`config.mk`:
```
export PLATFORM = asap7
export DESIGN_NAME = btn_debounce_bank
export DESIGN_NICKNAME = d
export VERILOG_FILES = /design/src/rtl/btn_debounce_bank.sv
export SDC_FILE = /design/constraint.sdc
export NUM_CORES = 1
export LEC_CHECK = 0
export BUFFER_PORTS_ARGS = -buffer_cell BUFx2_ASAP7_75t_R
export CAP_MARGIN = 40
export CORE_MARGIN = 1
export CORE_UTILIZATION = 30
export CORNER = BC
export CTS_CLUSTER_DIAMETER = 8
export DETAILED_ROUTE_END_ITERATION = 7
export PLACE_DENSITY = 0.58
export SKIP_LAST_GASP = 1
export SLEW_MARGIN = 20
export SYNTH_ARGS = -nofsm -noshare
export SYNTH_HDL_FRONTEND = slang
export SYNTH_SLANG_ARGS = --single-unit
```
`constraint.sdc`:
```
# times in ps, capacitances in fF
create_clock -name clk -period 320 [get_ports clk]
set_input_delay 32 -clock clk [delete_from_list [all_inputs] [get_ports clk]]
set_output_delay 32 -clock clk [all_outputs]
set_load 5 [all_outputs]
```
`src/rtl/btn_debounce_bank.sv`:
```
// Purpose: N_CH independent button debouncers with press/release pulses and toggles.
// Latency: a clean input change reaches btn_level STL_CYCLES+1 edges after it is first sampled.
// Backpressure: none; the outputs are free-running status with no handshake.
//
// Ports:
//   clk         - single clock, all state updates on its rising edge
//   rst         - asynchronous active-high reset
//   btn_in      - raw asynchronous button pins, 1 = pressed
//   btn_level   - debounced stable level per channel
//   btn_press   - one-cycle pulse on each debounced 0->1 transition
//   btn_release - one-cycle pulse on each debounced 1->0 transition
//   btn_toggle  - level that inverts on every debounced press
//   btn_any     - OR of btn_press across channels, same cycle
module btn_debounce_bank #(
    parameter int N_CH       = 4,
    parameter int STL_CYCLES = 500000,
    parameter int CNT_W      = 19
) (
    input  logic            clk,
    input  logic            rst,
    input  logic [N_CH-1:0] btn_in,
    output logic [N_CH-1:0] btn_level,
    output logic [N_CH-1:0] btn_press,
    output logic [N_CH-1:0] btn_release,
    output logic [N_CH-1:0] btn_toggle,
    output logic            btn_any
);

    localparam logic [CNT_W-1:0] CNT_MAX = CNT_W'(STL_CYCLES - 1);

    logic [N_CH-1:0]  sync1;
    logic [N_CH-1:0]  sync2;
    logic [N_CH-1:0]  s;
    logic [CNT_W-1:0] cnt [N_CH];

    always_ff @(posedge clk or posedge rst) begin
        if (rst) begin
            sync1       <= '0;
            sync2       <= '0;
            s           <= '0;
            btn_press   <= '0;
            btn_release <= '0;
            btn_toggle  <= '0;
            for (int i = 0; i < N_CH; i++) begin
                cnt[i] <= '0;
            end
        end else begin
            sync1 <= btn_in;
            sync2 <= sync1;
            for (int i = 0; i < N_CH; i++) begin
                btn_press[i]   <= 1'b0;
                btn_release[i] <= 1'b0;
                if (sync2[i] == s[i]) begin
                    // Input agrees with the stable state: any bounce restarts settling.
                    cnt[i] <= '0;
                end else if (cnt[i] >= CNT_MAX) begin
                    // Settled long enough; commit and fire the edge pulses on the same edge.
                    cnt[i]         <= '0;
                    s[i]           <= sync2[i];
                    btn_press[i]   <= sync2[i];
                    btn_release[i] <= ~sync2[i];
                    if (sync2[i]) begin
                        btn_toggle[i] <= ~btn_toggle[i];
                    end
                end else begin
                    cnt[i] <= cnt[i] + 1'b1;
                end
            end
        end
    end

    assign btn_level = s;
    assign btn_any   = |btn_press;

endmodule

```
==> results of run 1 <==
## layout by cell type (no fill, tap or decap), drive strengths merged
cell and instances:
OR5 6, OA21 8, TIEHI 100, BUF 52, OR2 16, AO21 4
INV 26, OR4 23, OR3 30, OAI21 16, XOR2 16, NAND2 48
DFFASRHQN 100, AND3 67, OA211 5, XNOR2 4, AND4 5, NOR2 8
AOI21 7, AND2 17
## layout make-up
type	instances	area share, %
Sequential cell	100	48.0
Clock buffer	16	2.40
Tie cell	100	5.54
Timing Repair Buffer	36	3.43
Inverter	26	1.46
Tap cell	110	4.06
Multi-Input combinational cell	280	35.1
## state kept, by name, indices dropped and copies added (netlist names)
| register | flops |
|---|---|
| cnt | 76 |
| btn_press | 4 |
| btn_release | 4 |
| sync1 | 4 |
| btn_toggle | 4 |
| sync2 | 4 |
| btn_level | 4 |
## routing by layer
layer	track usage (%)	part of all wire [%]	vias up
M5	1.26	1.7	0
M3	9.56	52	128
M7	0	0	-
M1	-	-	1605
M4	1.95	6.2	17
M6	0	0	0
M2	10.3	40	2438
## where the power goes
| part | switching (mW) | leakage, nW | internal (mW) | total (mW) |
|---|---|---|---|---|
| clock | 0.149 | 1.50 | 0.142 | 0.291 |
| sequential | 0.00804 | 10.2 | 0.276 | 0.284 |
| combinational | 0.0315 | 22.2 | 0.0164 | 0.0479 |
## logic make-up after synthesis
group,count (synthesis),synth area share [%]
AO/OA/AOI/OAI,40,6.50
XOR/XNOR,20,4.71
buffers and inverters,42,3.68
flip-flops,100,55.6
other,1,0.0642
AND/OR/NAND/NOR,220,29.4
## final timing paths
path	endpoint	depth (start not counted)
max	cnt[36]	5
min	sync1[3]	3
max reg2reg	cnt[36]	5
min reg2reg	sync2[2]	1
max in group asynchronous	btn_release[1]	4
min in group asynchronous	sync2[3]	3
## metrics by stage
stage / std cells / hold slack [ps]
2_1_floorplan: 522 / 22.0
3_5_place_dp: 640 / 31.4
3_3_place_gp: 640 / 31.0
4_1_cts: 666 / 0.176
5_1_grt: 668 / 0.499
6_report: 668 / 3.79
## worst register-to-register path: stages, from the launching register on
cell         delay (ps)
DFFASRHQNx1          56
OR5x2                48
OR5x1                54
OR4x2                42
XOR2x2               26
AND2x2               14
## what timing repair did
item | 4_1_cts | 5_1_grt
hold buffers | 10 | 2
setup buffers | 0 | 0
endpoints found under the hold margin | 5 | 2
gates resized for setup | 0 | 0
==> results by group, run 1 <==
Drt
  • Drc violations: 0
  • Post-route ant nets: 0
  • Routed WL per cell: 1.60 um
  • Length of routed M3 wiring: 552 um
  • WL M4: 66 um
  • DRT Pass-1 Iters: 3
  • Initial DRC Count: 100
  • Vias: 4188
  • Final wirelength: about 1100 um
  • M2 Wirelength: 432 um
  • Via density: 6.27

STA
  • Final hold viol count: 0
  • Tmin final: 251 ps
  • Max-slew violations: 0
  • RSZ-0062 raised after global routing: no
  • Period utilization: 78.5%
  • Worst Clk Skew: 3.36 ps
  • Relative slew slack: 68.7%
  • Setup TNS: 0 ps
  • Pin slew with the least headroom to its limit: 100 ps
  • Final setup vio count: 0
  • Maximum clock rate: 3980 MHz
  • Worst setup margin: 69.0 ps

Global routing
  • Pin count of the biggest net entering global routing: 50
  • GRT Total Usage: 4.71%
  • First-pass GRT wire length: 1800 um
  • Vias in the first global route: 3987
  • Grt total ovfl: 0

Worst setup path
  • CP startpoint: cnt[19]
  • Crit path required time: about 360 ps
  • Critical-path cell list: OR5x2, OR5x1, OR4x2, XOR2x2, AND2x2
  • Arr. time, crit path: 289 ps
  • CP Capture Type: flip-flop
  • Worst setup SP type: flip-flop
  • CP max stage delay: about 56 ps
  • RR Startpoint: cnt[19]
  • CP bufs+invs: 0
  • CP max stage cell: DFFASRHQNx1
  • Setup CP Type: reg2reg
  • Top delay family on crit path: simple AND/OR/NAND/NOR gates
  • CP max FO: 9
  • Reg2Reg Setup Slack: 69 ps

Logic synthesis
  • Mapped Cells: ~420
  • Ranking of synthesized cells by area: DFFASRHQNx1, AND3x1, NAND2x1, XOR2x2, OR3x1
  • Post-synth top cells: DFFASRHQNx1, AND3x1, NAND2x1, OR3x1, INVx1
  • Mean post-synth cell area: 0.161 um2
  • Sequential share of the synthesized area: 55.6%
  • Register bit total from synthesis: 100
  • Synth async-reset ratio: 100%
  • Synth warn: 1
  • Count leader, synth: DFFASRHQNx1
  • Area share of the largest cell type after synthesis: 55.6%
  • Post-synth top flop: DFFASRHQNx1
  • Post-Syn Area: 68.2 um2
  • Distinct cells, synth: 26
  • Cell taking the most area after synthesis: DFFASRHQNx1

Clock tree
  • Clock tree buffer depth: 2
  • Clock-pin slew on the worst setup and hold paths: 20 ps
  • CTS root buf: BUFx4
  • H-Tree Level Count: 3
  • TritonCTS Buffers: 9
  • CTS tree: done
  • CTS Sinks: 100
  • Worst-Skew Late Latency: between 40 and 50 ps

Pwr
  • Power Dens Cells: ~7900 nW/um2
  • Static leakage: 33.9 nW
  • Overall power: 0.623 mW
  • Worst vdd ir: 2.60 mV

Floorplanning
  • Io pins: 23
  • Core area: ~220 um2
  • Starting Density: 30.6%
  • Chip width: 17.1 um
  • Die height: 17.1 um
  • Die area: 291 um2
  • Site Rows: 55

Worst hold path
  • HP Class: in2reg
  • Worst hold start: btn_in[3]

Finish
  • Diode count: 0
  • Fillers: between 1000 and 1500
  • Fraction of layout cells with a size suffix above 1: roughly 22%
  • Finished Cell Area: 79.0 um2
  • Area growth from synthesis to layout: 15.8%
  • Post-layout util: between 30% and 40%
  • Multi-input logic area: 27.7 um2
  • Seq. cell area: 37.9 um2
  • Layout Nets: 559

Flow run
  • Maxcap violations: 0

Placed design
  • Port Buffer Count: 22
  • DP Worst Slack: between 70 and 80 ps
  • Dpl hpwl: 727 um
  • Post-DP Area: 76.2 um2
  • RD Place Congestion: 0.511

Outcome
  • Status: finished, final reports clean
(Power assumes the default switching activity.)
==> run 2: changes to the inputs <==
Clock period 320 ps to 255 ps, I/O delays scaled along.
==> run 2 against run 1 <==
Effect of this change: count of clock-buffer cells in the layout down 6; register-to-register slack worse by 58 ps; final cell count up 1.5%; sequential share of layout area down 0.74 points; fmax up 2.8%; clock skew up 0.71 ps; setup slack worse by 58 ps; utilization up 0.56 points; clock power up 22%; non-clock buffer count up 10; critical path type unchanged.
==> results by group, run 2 (same netlist as run 1, synthesis figures left out) <==
Floorplanning
  • Starting Density: 30.6%
  • Io pins: 23
  • Chip width: ~17 um
  • Core area: 223 um2
  • Site Rows: 55
  • Die area: ~290 um2
  • Die height: around 17 um

Pwr
  • Worst vdd ir: between 4 and 5 mV
  • Static leakage: 34.9 nW
  • Power Dens Cells: 9690 nW/um2
  • Overall power: between 0.7 and 0.8 mW

STA
  • Tmin final: ~240 ps
  • Maximum clock rate: 4100 MHz
  • Pin slew with the least headroom to its limit: about 120 ps
  • Relative slew slack: 64.0%
  • Period utilization: 95.8%
  • Worst Clk Skew: 4.07 ps
  • RSZ-0062 raised after global routing: no
  • Setup TNS: 0 ps
  • Worst setup margin: 10.8 ps
  • Final hold viol count: 0
  • Final setup vio count: 0
  • Max-slew violations: 0

Drt
  • Final wirelength: 1060 um
  • Via density: around 6.2
  • DRT Pass-1 Iters: 4
  • Initial DRC Count: 137
  • Vias: 4182
  • Post-route ant nets: 0
  • Routed WL per cell: 1.56 um
  • Drc violations: 0

Worst hold path
  • HP Class: in2reg
  • Hold EP: sync1[2]
  • Worst hold start: btn_in[2]
  • Hold Path Stages: 4

Clock tree
  • CTS root buf: BUFx4
  • TritonCTS Buffers: 9
  • H-Tree Level Count: 3
  • CTS tree: done
  • Worst-Skew Late Latency: 50 ps
  • # hold bufs at CTS: 13
  • Post-CTS setup buffer count: 0
  • Clock-pin slew on the worst setup and hold paths: 24 ps
  • Clock tree buffer depth: 2
  • Resize count post-CTS: 0
  • CTS Sinks: 100

Worst setup path
  • CP max stage cell: DFFASRHQNx1
  • Reg2Reg Setup Slack: 11 ps
  • Top delay family on crit path: simple AND/OR/NAND/NOR gates
  • Reg-to-Reg End: cnt[73]
  • Arr. time, crit path: 282 ps
  • CP max FO: 8
  • Worst setup SP type: flip-flop
  • Crit path required time: between 200 and 300 ps
  • CP max stage delay: 50 ps
  • FF-to-FF path depth: 5
  • Most frequent CP cell: OR4x1
  • CP bufs+invs: 0
  • Worst path depth: 5
  • RR Startpoint: cnt[60]
  • Setup CP Type: reg2reg
  • Critical-path cell list: OR5x1, OR4x1, OR4x1, XOR2x2, AND2x2
  • CP Capture Type: flip-flop

Placed design
  • Port Buffer Count: 22
  • Placed insts: 649
  • DP Worst Slack: 15.7 ps
  • RD Place Congestion: 0.523
  • Dpl hpwl: 747 um

Finish
  • Area growth from synthesis to layout: 17.6%
  • Diode count: 0
  • Non-filler cells, final: 678
  • Fraction of layout cells with a size suffix above 1: 23.8%
  • Max reg flops: 76
  • Biggest register: cnt
  • Layout Nets: between 500 and 600
  • Most frequent cells in the layout: DFFASRHQNx1, TIEHIx1, AND3x1
  • Fillers: about 1100

Global routing
  • Grt total ovfl: 0
  • First-pass GRT wire length: 1810 um
  • Vias in the first global route: 3972
  • GRT Total Usage: 4.75%
  • Pin count of the biggest net entering global routing: 39

Outcome
  • Status: finished, final reports clean

Flow run
  • Maxcap violations: 0
-- run 2: cell types whose count changed in the layout (fill, tap and decap cells not counted), sizes merged --
cell     delta
BUF         +4
INV         +4
CKINVDC     +2
-- run 2: worst max path at each step --
stage | start | to | slack, ps
after floorplan | cnt[19] | cnt[36] | 18
after global placement | cnt[59] | cnt[73] | 18
after detailed placement | cnt[59] | cnt[73] | 16
after CTS | cnt[59] | cnt[73] | 12
after global routing | cnt[60] | cnt[73] | 6
final | cnt[60] | cnt[73] | 11
-- run 2: metrics by stage --
stage	cell area, um2	hold WS (ps)	util [%]
final	80.2	6.18	36.0
after global placement	77.0	26.6	34.6
after floorplan	72.5	15.5	-
after CTS	80.2	4.13	36.0
after global routing	80.2	2.77	36.0
after detailed placement	77.0	26.7	34.6
-- run 2: worst min-delay path, cell delays in order --
cell and delay [ps]:
BUFx2 10, BUFx2 12, BUFx2 12, BUFx2 12
-- run 2: final cells by class --
| class | instances | area (um2) | share of cell area [%] |
|---|---|---|---|
| flip-flops and latches | 100 | 37.9 | 47.3 |
| multi-input cells | 280 | 27.7 | 34.5 |
| inverters | 26 | 1.15 | 1.44 |
| well taps | 110 | 3.21 | 4.00 |
| clock inverters | 6 | 1.06 | 1.33 |
| tie cells | 100 | 4.37 | 5.45 |
| repair buffers | 46 | 3.63 | 4.53 |
| clock buffers | 10 | 1.15 | 1.44 |
-- run 2: layer usage --
layer  vias up  GRT usage [%]  share of wire (%)  wire length, um
M6           0              0                  0                0
M5           0           1.16                1.6               17
M2        2381           10.4                 39              418
M7           -              0                  0                0
M3         155           9.64                 52              546
M4          21           2.03                7.2               76
M1        1625              -                  -                -
-- run 2: where the power goes --
group | internal [mW] | switching (mW) | leakage [nW]
Clock | 0.133 | 0.222 | 1.43
Sequential | 0.346 | 0.00662 | 10.2
Combinational | 0.0255 | 0.0439 | 23.3
Total | 0.504 | 0.273 | 34.9
